`config.mk`:
```
export PLATFORM = asap7
export DESIGN_NAME = rv32im_exu_ctrl
export DESIGN_NICKNAME = d
export VERILOG_FILES = /design/src/rtl/rv32im_exu_ctrl.sv
export SDC_FILE = /design/constraint.sdc
export NUM_CORES = 1
export LEC_CHECK = 0
export ABC_AREA = 1
export BUFFER_PORTS_ARGS = -buffer_cell BUFx2_ASAP7_75t_R
export CAP_MARGIN = 20
export CORE_UTILIZATION = 49
export CORNER = BC
export DETAILED_ROUTE_END_ITERATION = 8
export PLACE_DENSITY = 0.73
export SYNTH_ARGS = -nofsm -noshare
export SYNTH_HDL_FRONTEND = slang
export SYNTH_SLANG_ARGS = --single-unit
```
`constraint.sdc`:
```
# times in ps, capacitances in fF
create_clock -name clk_i -period 170 [get_ports clk_i]
set_input_delay 8.5 -clock clk_i [delete_from_list [all_inputs] [get_ports clk_i]]
set_output_delay 8.5 -clock clk_i [all_outputs]
set_load 10 [all_outputs]
```
`src/rtl/rv32im_exu_ctrl.sv`:
```
// -----------------------------------------------------------------------------
// rv32im_exu_ctrl
//
// Sequencing controller for the RV32IM execute unit. It accepts one decoded
// instruction at a time, latches the EXU operands, and steps through the
// optional data-memory access or divide before write-back. A memory access
// that returns a bus error, or no response within MEM_TIMEOUT cycles, ends
// in a one-cycle FAULT instead of write-back.
//
// Parameters
//   MEM_TIMEOUT    max MEM cycles with mem_req_o held before a timeout fault
//                  (legal range 2..255)
//
// Ports
//   clk_i          clock, all state updates on the rising edge
//   rst_i          asynchronous active-high reset
//   issue_valid_i  decoded instruction presented
//   issue_ready_o  controller can accept an instruction (IDLE only)
//   is_load_i      instruction class flags, sampled only at issue
//   is_store_i
//   is_div_i
//   exu_latch_o    one-cycle operand latch enable, in the accept cycle
//   div_start_o    one-cycle pulse in the first DIV cycle
//   div_done_i     divider finished
//   mem_req_o      data-memory request, held for every MEM cycle
//   mem_we_o       data-memory write enable (store only)
//   mem_ack_i      data-memory acknowledge
//   mem_err_i      data-memory bus error (wins over ack)
//   wb_en_o        register-file write enable (WB, not for stores)
//   pc_en_o        PC update enable (WB only)
//   fault_o        one-cycle fault pulse
//   fault_cause_o  00 none, 01 bus error, 10 timeout; held until next issue
//   busy_o         state is not IDLE
// -----------------------------------------------------------------------------
module rv32im_exu_ctrl #(
  parameter int MEM_TIMEOUT = 16
) (
  input  logic       clk_i,
  input  logic       rst_i,
  input  logic       issue_valid_i,
  output logic       issue_ready_o,
  input  logic       is_load_i,
  input  logic       is_store_i,
  input  logic       is_div_i,
  output logic       exu_latch_o,
  output logic       div_start_o,
  input  logic       div_done_i,
  output logic       mem_req_o,
  output logic       mem_we_o,
  input  logic       mem_ack_i,
  input  logic       mem_err_i,
  output logic       wb_en_o,
  output logic       pc_en_o,
  output logic       fault_o,
  output logic [1:0] fault_cause_o,
  output logic       busy_o
);

  typedef enum logic [2:0] {
    S_IDLE,
    S_EXEC,
    S_MEM,
    S_DIV,
    S_WB,
    S_FAULT
  } state_t;

  localparam logic [1:0] CAUSE_NONE    = 2'b00;
  localparam logic [1:0] CAUSE_BUS     = 2'b01;
  localparam logic [1:0] CAUSE_TIMEOUT = 2'b10;

  // Counter value seen in the last allowed MEM cycle (counter is 0 in the first).
  localparam logic [7:0] TIMEOUT_LAST = 8'(MEM_TIMEOUT - 1);

  state_t     state_q;
  logic       load_q;
  logic       store_q;
  logic       div_q;
  logic [7:0] mem_cnt_q;

  logic accept;
  logic mem_op;
  logic store_op;

  // issue_ready_o is registered and is 1 exactly when the state is IDLE, so the
  // accept decision can use it directly. rst_i gates the accept so the reset
  // value of issue_ready_o never lets an issue through.
  assign accept      = issue_valid_i & issue_ready_o & ~rst_i;
  assign exu_latch_o = accept;

  // Load beats store when both flags are set, so only a pure store writes memory.
  assign mem_op   = load_q | store_q;
  assign store_op = store_q & ~load_q;

  // Every output except exu_latch_o is registered: each transition below
  // assigns the output values that belong to the state being entered.
  always_ff @(posedge clk_i or posedge rst_i) begin
    if (rst_i) begin
      state_q       <= S_IDLE;
      load_q        <= 1'b0;
      store_q       <= 1'b0;
      div_q         <= 1'b0;
      mem_cnt_q     <= 8'd0;
      fault_cause_o <= CAUSE_NONE;
      issue_ready_o <= 1'b1;
      busy_o        <= 1'b0;
      div_start_o   <= 1'b0;
      mem_req_o     <= 1'b0;
      mem_we_o      <= 1'b0;
      wb_en_o       <= 1'b0;
      pc_en_o       <= 1'b0;
      fault_o       <= 1'b0;
    end else begin
      // NOTE: non-blocking defaults followed by per-state overrides; the last
      // assignment in the block wins, and every register keeps a defined value
      // on every path, so nothing turns into a latch or a race.
      issue_ready_o <= 1'b0;
      busy_o        <= 1'b1;
      div_start_o   <= 1'b0;
      mem_req_o     <= 1'b0;
      mem_we_o      <= 1'b0;
      wb_en_o       <= 1'b0;
      pc_en_o       <= 1'b0;
      fault_o       <= 1'b0;

      case (state_q)
        S_IDLE: begin
          if (accept) begin
            load_q        <= is_load_i;
            store_q       <= is_store_i;
            div_q         <= is_div_i;
            fault_cause_o <= CAUSE_NONE;
            state_q       <= S_EXEC;
          end else begin
            issue_ready_o <= 1'b1;
            busy_o        <= 1'b0;
          end
        end

        S_EXEC: begin
          if (mem_op) begin
            mem_cnt_q <= 8'd0;
            mem_req_o <= 1'b1;
            mem_we_o  <= store_op;
            state_q   <= S_MEM;
          end else if (div_q) begin
            div_start_o <= 1'b1;
            state_q     <= S_DIV;
          end else begin
            wb_en_o <= 1'b1;
            pc_en_o <= 1'b1;
            state_q <= S_WB;
          end
        end

        S_MEM: begin
          mem_cnt_q <= mem_cnt_q + 8'd1;
          // Error beats ack; ack beats timeout, so an ack in the last allowed
          // cycle still completes normally.
          if (mem_err_i) begin
            fault_o       <= 1'b1;
            fault_cause_o <= CAUSE_BUS;
            state_q       <= S_FAULT;
          end else if (mem_ack_i) begin
            wb_en_o <= ~store_op;
            pc_en_o <= 1'b1;
            state_q <= S_WB;
          end else if (mem_cnt_q == TIMEOUT_LAST) begin
            fault_o       <= 1'b1;
            fault_cause_o <= CAUSE_TIMEOUT;
            state_q       <= S_FAULT;
          end else begin
            mem_req_o <= 1'b1;
            mem_we_o  <= store_op;
          end
        end

        S_DIV: begin
          // The divider has no timeout; wait as long as it takes.
          if (div_done_i) begin
            wb_en_o <= 1'b1;
            pc_en_o <= 1'b1;
            state_q <= S_WB;
          end
        end

        S_WB, S_FAULT: begin
          issue_ready_o <= 1'b1;
          busy_o        <= 1'b0;
          state_q       <= S_IDLE;
        end

        default: begin
          issue_ready_o <= 1'b1;
          busy_o        <= 1'b0;
          state_q       <= S_IDLE;
        end
      endcase
    end
  end

endmodule

```
==> results of run 1 <==
metrics by stage:
step	cell area, um^2	total power (W)
6_report	27.0	0.00115
5_1_grt	27.0	0.00119
4_1_cts	26.5	0.00112
3_5_place_dp	25.4	0.00102
3_3_place_gp	25.4	0.00102
2_1_floorplan	21.6	0.000898
sequential cells by signal (all words and copies together), names as in the netlist:
name,count
pc_en_o,1
fault_o,1
mem_we_o,1
wb_en_o,1
div_start_o,1
mem_cnt_q,8
fault_cause_o,2
load_q,1
mem_req_o,1
state_q,3
div_q,1
busy_o,1
store_q,1
issue_ready_o,1
per-layer routing:
layer | vias to the layer above | part of all wire, % | routed length, um | track usage [%]
M7 | - | 0 | 0 | 0
M5 | 0 | 4.3 | 14 | 2.56
M2 | 751 | 35 | 114 | 11.9
M3 | 44 | 55 | 182 | 14.1
M4 | 16 | 5.2 | 17 | 1.43
M1 | 560 | - | - | -
M6 | 0 | 0 | 0 | 0
layout by cell type (no fill, tap or decap):
cell         instances
AND3x4               1
NOR3x1               1
NOR2x1              21
NAND3x1              5
NOR2x2               2
AO21x1               4
BUFx2               32
AND3x1               4
INVx2                3
TIEHIx1             24
AO21x2               1
OAI22x1              5
BUFx4f               1
XNOR2x2              3
XOR2x2               2
INVx4                1
NAND3x2              1
DFFASRHQNx1         24
OAI21x1              9
INVx1               22
INVx3                1
BUFx3               16
NAND2x1             15
NAND2x2              6
BUFx6f               2
OA21x2               1
AOI21x1              5
AND2x2               3
cell families (layout without fill, tap and decap cells):
kind of cell,Yosys count,after routing,share of synthesized area (%)
compound gates,25,25,14.2
xor+xnor,5,5,3.90
buf+inv,28,78,6.95
flops,24,24,44.3
other cells,1,24,0.213
simple gates,59,59,30.5
final cells by class:
cell class / count / area (um^2)
flip-flops and latches: 24 / 9.10
multi-input cells: 89 / 10.1
well taps: 46 / 1.34
repair buffers: 48 / 3.92
fillers: 204 / 12.9
inverters: 27 / 1.30
tie cells: 24 / 1.05
clock buffers: 3 / 0.219
critical path, delay by kind of cell (launching register included):
family | cells | cell delay (ps)
AOI/OAI and AO/OA | 1 | 15
DFF | 1 | 50
and+or+nand+nor | 4 | 68
buffers and inverters | 1 | 22
power by group through the flow:
stage               sequential (W)   clock, W  combinational (W)
floorplan                 0.000337          0           0.000561
detailed placement        0.000324          0           0.000700
finish                    0.000313  0.0000845           0.000756
global route              0.000317  0.0000907           0.000785
CTS                       0.000314  0.0000870           0.000724
global placement          0.000324          0           0.000693
repair_timing:
action                                  CTS  global route
hold endpoints to repair                 33             0
resized for setup                         0             3
setup buffers                             1             4
endpoints found under the setup margin    2             5
pin swaps                                 1             5
hold buffers                             10             0
worst min-delay path by stage:
stage                                   end  slack (ps)  cells after the start
2_1_floorplan  fault_cause_o[0]$_DFFE_PP0P_          11                      2
3_5_place_dp            store_q$_DFFE_PP0P_          24                      2
3_3_place_gp            store_q$_DFFE_PP0P_          23                      2
6_report       fault_cause_o[0]$_DFFE_PP0P_           1                      4
4_1_cts        fault_cause_o[0]$_DFFE_PP0P_         0.4                      4
5_1_grt        fault_cause_o[0]$_DFFE_PP0P_         0.3                      4
==> out/summary.txt, run 1 <==
Clock Power Share - 7.3%
Worst R2R Start - state_q[2]$_DFFE_PP0P_
Max Slew Vio Count - 0
CTS tree - done
Peak supply drop - 0.0121 V
Synth Cell Area - 20.6 um^2
origin of the worst setup path - state_q[2]$_DFFE_PP0P_
first-pass GRT wire length - 551 um
Comb pwr share - 65.5%
worst hold path type - input pin to flop
Flop pwr share - 27.2%
WS Path Type - flop to flop
RePlAce Congestion - 0.498
Hold Violations, Final - 0
routed len/inst - 1.26 um
Setup TNS Final - 0 ps
pre-CTS setup slack - -0.0517 ps
Synth Warn # - 1
outcome - complete, no violations
vias per std cell - 5.25
Critical-path top delay cell - DFFASRHQNx1
final hold slack - 1.36 ps
CP required - 195 ps
most common cell in the synthesized netlist - DFFASRHQNx1
slew margin rel. - 82.1%
DRC - 0
Root Buffer - BUFx2
clk buf depth - 2
Die Y-Extent - 8.48 um
n_diodes - 0
cts bufs inserted - 3
Worst setup SP type - flop
crit-path cells - BUFx3 > NAND3x1 > NOR2x1 > AOI21x1 > NAND3x1 > NAND2x2
Max Fclk - 6050 MHz
post-synthesis cell count - 142
dpl cells - 243
worst skew pair latency - 35 ps
Yosys cell types - 25
P per Cell Area - 42700 mW/mm^2
Die X - 8.48 um
internal power component - 0.000576 W
share of layout cells above drive strength 1 - 35.3%
Setup crit end - fault_cause_o[1]$_DFFE_PP0P_
fin util - 67.7%
Most common cell on crit path - NAND3x1
starting DRC count in detailed routing - 10
Mean Syn Cell Area - 0.145 um^2
Net Sw Frac - 50.1%
pin count of the biggest net entering global routing - 25
fin crit share - 97.2%
GRT overflow - 0
Worst Skew - 2.88 ps
Initial Util - 51.5%
Hold Startpoint - mem_err_i
Seq/Total Area, Yosys - 44.3%
post-route insts no fill - 261
area of the core - 39.9 um^2
number of synthesized register bits - 24
Worst Reg-to-Reg Cells - 6
row cnt - 23
final setup violation count - 0
P_sw - 0.000578 W
worst path arrival time - 190 ps
num ports - 20
post-synthesis async set-or-reset flop share - 100%
most common library cells after synthesis - 24 x DFFASRHQNx1, 23 x INVx1, 22 x NOR2x1, 16 x NAND2x1, 9 x OAI21x1
area share of the largest cell type after synthesis - 44.3%
H-tree Lvls - 1
Synth area leader - DFFASRHQNx1
Setup WS post-layout - 4.76 ps
min Tclk post-route - 165 ps
TritonCTS Sinks - 24
worst-path maximum fanout - 3
Port Buf Inserts - 19
TritonRoute pass-1 iters - 2
Routed WL - 329 um
leakage - 13.6 nW
antenna viol nets, final - 0
Max Cap Viol - 0
CP max stage delay - 50 ps
reg2reg end - fault_cause_o[1]$_DFFE_PP0P_
clock slew seen by the registers of the worst setup and hold paths - 27 ps
area grow syn2layout - 31.5%
Primary FF master, synth - DFFASRHQNx1
Tot GR Track Use - 6.18%
setup slack, reg-to-reg - 5 ps
dominant cells by area after synthesis - DFFASRHQNx1 44%, NOR2x1 9.4%, NAND2x1 6.8%
routed vias - 1371
Crit. End Element - flop
final net count - 226
detailed placement HPWL - 268 um
vias in the first global route - 1361
Worst Tran Pin Value - 57.2 ps
RSZ-0062 raised after global routing - true
Die ar. - 71.9 um^2
(Power assumes the default switching activity.)
==> run 2, diff against run 1 <==
- CORE_UTILIZATION: 49 -> 52
- PLACE_DENSITY: 0.73 -> 0.77
==> out/summary.txt, run 2 (synthesis results as in run 1) <==
area of the core - 36.9 um^2
antenna viol nets, final - 0
fill count - 175
Tot GR Track Use - 6.54%
starting DRC count in detailed routing - 10
num ports - 20
detailed placement HPWL - 261 um
H-tree Lvls - 1
critical path depth in cells - 9
n_diodes - 0
share of layout cells above drive strength 1 - 38.8%
Worst R2R Start - state_q[2]$_DFFE_PP0P_
Max Cap Viol - 0
fin crit share - 99.0%
M3 wire len - 187 um
Die Y-Extent - 8.29 um
M4 WL post-DR - 23 um
GRT overflow - 0
Top reg by flops - mem_cnt_q
CP max stage delay - 46 ps
post-route insts no fill - 271
clk buf depth - 2
DRC - 0
TritonRoute pass-1 iters - 4
Port Buf Inserts - 19
final net count - 237
setup slack, reg-to-reg - 2 ps
commonest non-fill, non-tap cell in the layout - BUFx2
slew margin rel. - 82.4%
most frequent cells in the layout - 33 x BUFx2, 25 x BUFx3, 24 x DFFASRHQNx1, 24 x TIEHIx1
area grow syn2layout - 36.9%
fin util - 76.3%
wl on M2 - 118 um
cts bufs inserted - 3
worst hold path type - input pin to flop
worst-path maximum fanout - 5
Die ar. - 68.7 um^2
Critical-path top delay cell - DFFASRHQNx1
vias in the first global route - 1377
number of flip-flops in the largest register - 8
crit-path cells - BUFx6f > BUFx6f > NAND3x2 > INVx4 > NAND2x2 > NAND2x2 > INVx2 > OAI21x1 > NAND2x2
WP buf/inv - 4
Die X - 8.29 um
Multi-input gate area - 10.0 um^2
Power, Total - 0.00124 W
worst path arrival time - 192 ps
routed vias - 1444
CTS tree - done
Peak supply drop - 0.0123 V
Max Slew Vio Count - 0
RSZ-0062 raised after global routing - true
Setup crit end - fault_cause_o[1]$_DFFE_PP0P_
leakage - 15.0 nW
Root Buffer - BUFx2
cell family with most CP delay - simple AND/OR/NAND/NOR gates
dpl cells - 243
worst skew pair latency - 36 ps
row cnt - 22
TritonCTS Sinks - 24
sequential cell area - 9.10 um^2
Worst Skew - 3.52 ps
min Tclk post-route - 168 ps
clock slew seen by the registers of the worst setup and hold paths - 30 ps
Crit. End Element - flop
origin of the worst setup path - state_q[2]$_DFFE_PP0P_
reg2reg end - fault_cause_o[1]$_DFFE_PP0P_
Worst setup SP type - flop
Worst Tran Pin Value - 56.4 ps
vias per std cell - 5.33
Initial Util - 55.7%
Hold Violations, Final - 0
CP required - 194 ps
P per Cell Area - 44200 mW/mm^2
largest registers - mem_cnt_q (8), state_q (3), fault_cause_o (2)
Max Fclk - 5940 MHz
first-pass GRT wire length - 577 um
Worst Reg-to-Reg Cells - 9
pin count of the biggest net entering global routing - 25
Most common cell on crit path - NAND2x2
WS Path Type - flop to flop
RePlAce Congestion - 0.498
Routed WL - 346 um
routed len/inst - 1.28 um
outcome - complete, no violations
final setup violation count - 0
[run 2: cell types whose count changed in the layout (fill, tap and decap cells not counted), sizes merged]
| cell | change |
|---|---|
| BUF | +12 |
[run 2: layer usage]
layer  track usage (%)  vias up  share of wire, %
M7                   0        -                 0
M6                   0        0                 0
M5                2.75        0               4.3
M4                1.58       17               6.6
M2                12.7      782                34
M3                14.6       62                54
M1                   -      583                 -
[run 2: through the flow]
| stage | instance area [um^2] | setup TNS (ps) | setup slack (ps) | hold slack, ps |
|---|---|---|---|---|
| 3_3_place_gp | 25.6 | 0 | 6.94 | 23.3 |
| 5_1_grt | 28.1 | -19.4 | -5.78 | 4.11 |
| 2_1_floorplan | 21.6 | -13.3 | -4.91 | 11.4 |
| 6_report | 28.1 | 0 | 1.71 | 4.52 |
| 4_1_cts | 26.8 | 0 | 0.638 | 3.41 |
| 3_5_place_dp | 25.6 | 0 | 4.03 | 23.5 |
[run 2: report_power, final]
part / switching, W / total, W / internal, W
logic: 0.000485 / 0.000815 / 0.000329
registers: 0.0000426 / 0.000315 / 0.000272
clock network: 0.0000629 / 0.000114 / 0.0000506
[run 2: worst register-to-register path, delay by kind of cell (launching register included)]
family	cells	stage delay, ps
DFF	1	46
and+or+nand+nor	4	51
buffers and inverters	4	49
AOI/OAI and AO/OA	1	10
[run 2: what timing repair did]
item                       CTS  global route
setup endpoints to repair    0             8
hold endpoints to repair    33             0
setup buffers                0            13
hold buffers                11             0
resized for setup            0             4
[run 2: worst min-delay path by stage]
stage,from,endpoint,slack (ps),depth (start not counted)
2_1_floorplan,mem_err_i,fault_cause_o[0]$_DFFE_PP0P_,11,2
3_3_place_gp,is_div_i,div_q$_DFFE_PP0P_,23,2
3_5_place_dp,is_div_i,div_q$_DFFE_PP0P_,23,2
4_1_cts,issue_valid_i,state_q[1]$_DFFE_PP0P_,3,5
5_1_grt,issue_valid_i,state_q[1]$_DFFE_PP0P_,4,5
6_report,issue_valid_i,state_q[1]$_DFFE_PP0P_,5,5
[run 2: cell type report]
type | instances | share of cell area (%)
Timing Repair Buffer | 59 | 17.6
Clock buffer | 4 | 1.40
Tie cell | 24 | 3.73
Tap cell | 44 | 4.56
Sequential cell | 24 | 32.3
Inverter | 27 | 4.66
Multi-Input combinational cell | 89 | 35.7
==> run 3, diff against run 2 <==
--- a/constraint.sdc
+++ b/constraint.sdc
@@ -4,2 +4,2 @@
 set_output_delay 8.5 -clock clk_i [all_outputs]
-set_load 10 [all_outputs]
+set_load 0.5 [all_outputs]
==> out/summary.txt, run 3 (synthesis results as in run 1) <==
Max Cap Viol - 0
RSZ-0062 raised after global routing - true
Die X - 8.29 um
first-pass GRT wire length - 604 um
Routed WL - 358 um
worst path arrival time - 191 ps
worst skew pair latency - 35 ps
Peak supply drop - 0.0101 V
min Tclk post-route - 168 ps
DRC - 0
row cnt - 22
CP required - 193 ps
Tot GR Track Use - 7.00%
Worst Tran Pin Value - 57.0 ps
fin crit share - 98.7%
Top reg by flops - mem_cnt_q
most frequent cells in the layout - 32 x BUFx2, 24 x DFFASRHQNx1, 24 x TIEHIx1, 22 x NOR2x1, 22 x INVx1
antenna viol nets, final - 0
Crit. End Element - flop
CTS tree - done
routed vias - 1426
H-tree Lvls - 1
Initial Util - 55.7%
area grow syn2layout - 31.9%
share of layout cells above drive strength 1 - 35.3%
Hold Violations, Final - 0
clock slew seen by the registers of the worst setup and hold paths - 28 ps
wl on M2 - 116 um
M4 WL post-DR - 25 um
Worst Skew - 2.93 ps
P per Cell Area - 38700 mW/mm^2
detailed placement HPWL - 278 um
vias per std cell - 5.44
Port Buf Inserts - 19
GRT overflow - 0
WS Path Type - flop to flop
Root Buffer - BUFx2
leakage - 13.8 nW
commonest non-fill, non-tap cell in the layout - BUFx2
worst hold path type - input pin to flop
Die ar. - 68.7 um^2
pre-CTS setup slack - 3.26 ps
Power, Total - 0.00105 W
fin util - 73.5%
outcome - complete, no violations
starting DRC count in detailed routing - 10
num ports - 20
clk buf depth - 2
final net count - 229
n_diodes - 0
largest registers - mem_cnt_q (8), state_q (3), fault_cause_o (2)
vias in the first global route - 1412
TritonRoute pass-1 iters - 2
final setup violation count - 0
pin count of the biggest net entering global routing - 25
TritonCTS Sinks - 24
Max Fclk - 5960 MHz
cts bufs inserted - 3
Die Y-Extent - 8.29 um
slew margin rel. - 82.2%
routed len/inst - 1.37 um
RePlAce Congestion - 0.502
M3 wire len - 204 um
Setup TNS Final - 0 ps
Worst setup SP type - flop
Setup WS post-layout - 2.13 ps
number of flip-flops in the largest register - 8
area of the core - 36.9 um^2
worst-path maximum fanout - 6
Max Slew Vio Count - 0
## run 3: worst max-delay path: stages, from the launching register on
cell and delay [ps]:
DFFASRHQNx1 53, BUFx3 20, AND3x4 22, NAND2x1 17, NAND2x2 16, NOR2x1 10
AO21x1 13
## run 3: power by group
group	total, W	switching (W)	internal, W
sequential	0.000317	0.0000453	0.000272
combinational	0.000647	0.000364	0.000284
clock	0.0000846	0.0000603	0.0000243
total	0.00105	0.000469	0.000580
## run 3: timing repair
item	4_1_cts	5_1_grt
setup buffers	1	6
hold buffers	10	0
resized for setup	0	2
pin swaps	0	10
hold endpoints to repair	17	0
endpoints found under the setup margin	1	6
## run 3: path summary, 6_finish.rpt
kind | start | slack [ps] | to | cells after the start
worst max-delay path | state_q[1]$_DFFE_PP0P_ | 2 | mem_cnt_q[0]$_DFFE_PP0P_ | 6
worst min-delay path | mem_err_i | 0.8 | fault_cause_o[0]$_DFFE_PP0P_ | 4
worst max register to register | state_q[1]$_DFFE_PP0P_ | 2 | mem_cnt_q[0]$_DFFE_PP0P_ | 6
worst min register to register | fault_cause_o[0]$_DFFE_PP0P_ | 45 | fault_cause_o[0]$_DFFE_PP0P_ | 3
max in group asynchronous | rst_i | 126 | issue_ready_o$_DFF_PP1_ | 4
min in group asynchronous | rst_i | 12 | pc_en_o$_DFF_PP0_ | 4
## run 3: per-stage QoR
stage	hold WS (ps)	cell area (um^2)	std cells
final	0.796	27.1	262
after global routing	0.399	27.1	262
after CTS	0.707	26.6	256
after detailed placement	23.5	25.5	242
after global placement	23.3	25.5	242
after floorplan	11.4	21.6	165
## run 3: final cells by class
class                           count  area, um^2
Clock buffer                        3       0.219
Fill cell                         164        9.77
Inverter                           27        1.30
Multi-Input combinational cell     89        9.99
Sequential cell                    24        9.10
Tap cell                           44        1.28
Tie cell                           24        1.05
Timing Repair Buffer               51        4.18
## run 3: layer usage
metal  up-vias  global-route usage (%)  part of all wire, %
M1         566                       -                    -
M2         774                    13.2                   32
M3          70                    16.5                   57
M4          16                    1.52                  7.0
M5           0                    2.43                  3.1
M6           0                       0                    0
M7           -                       0                    0
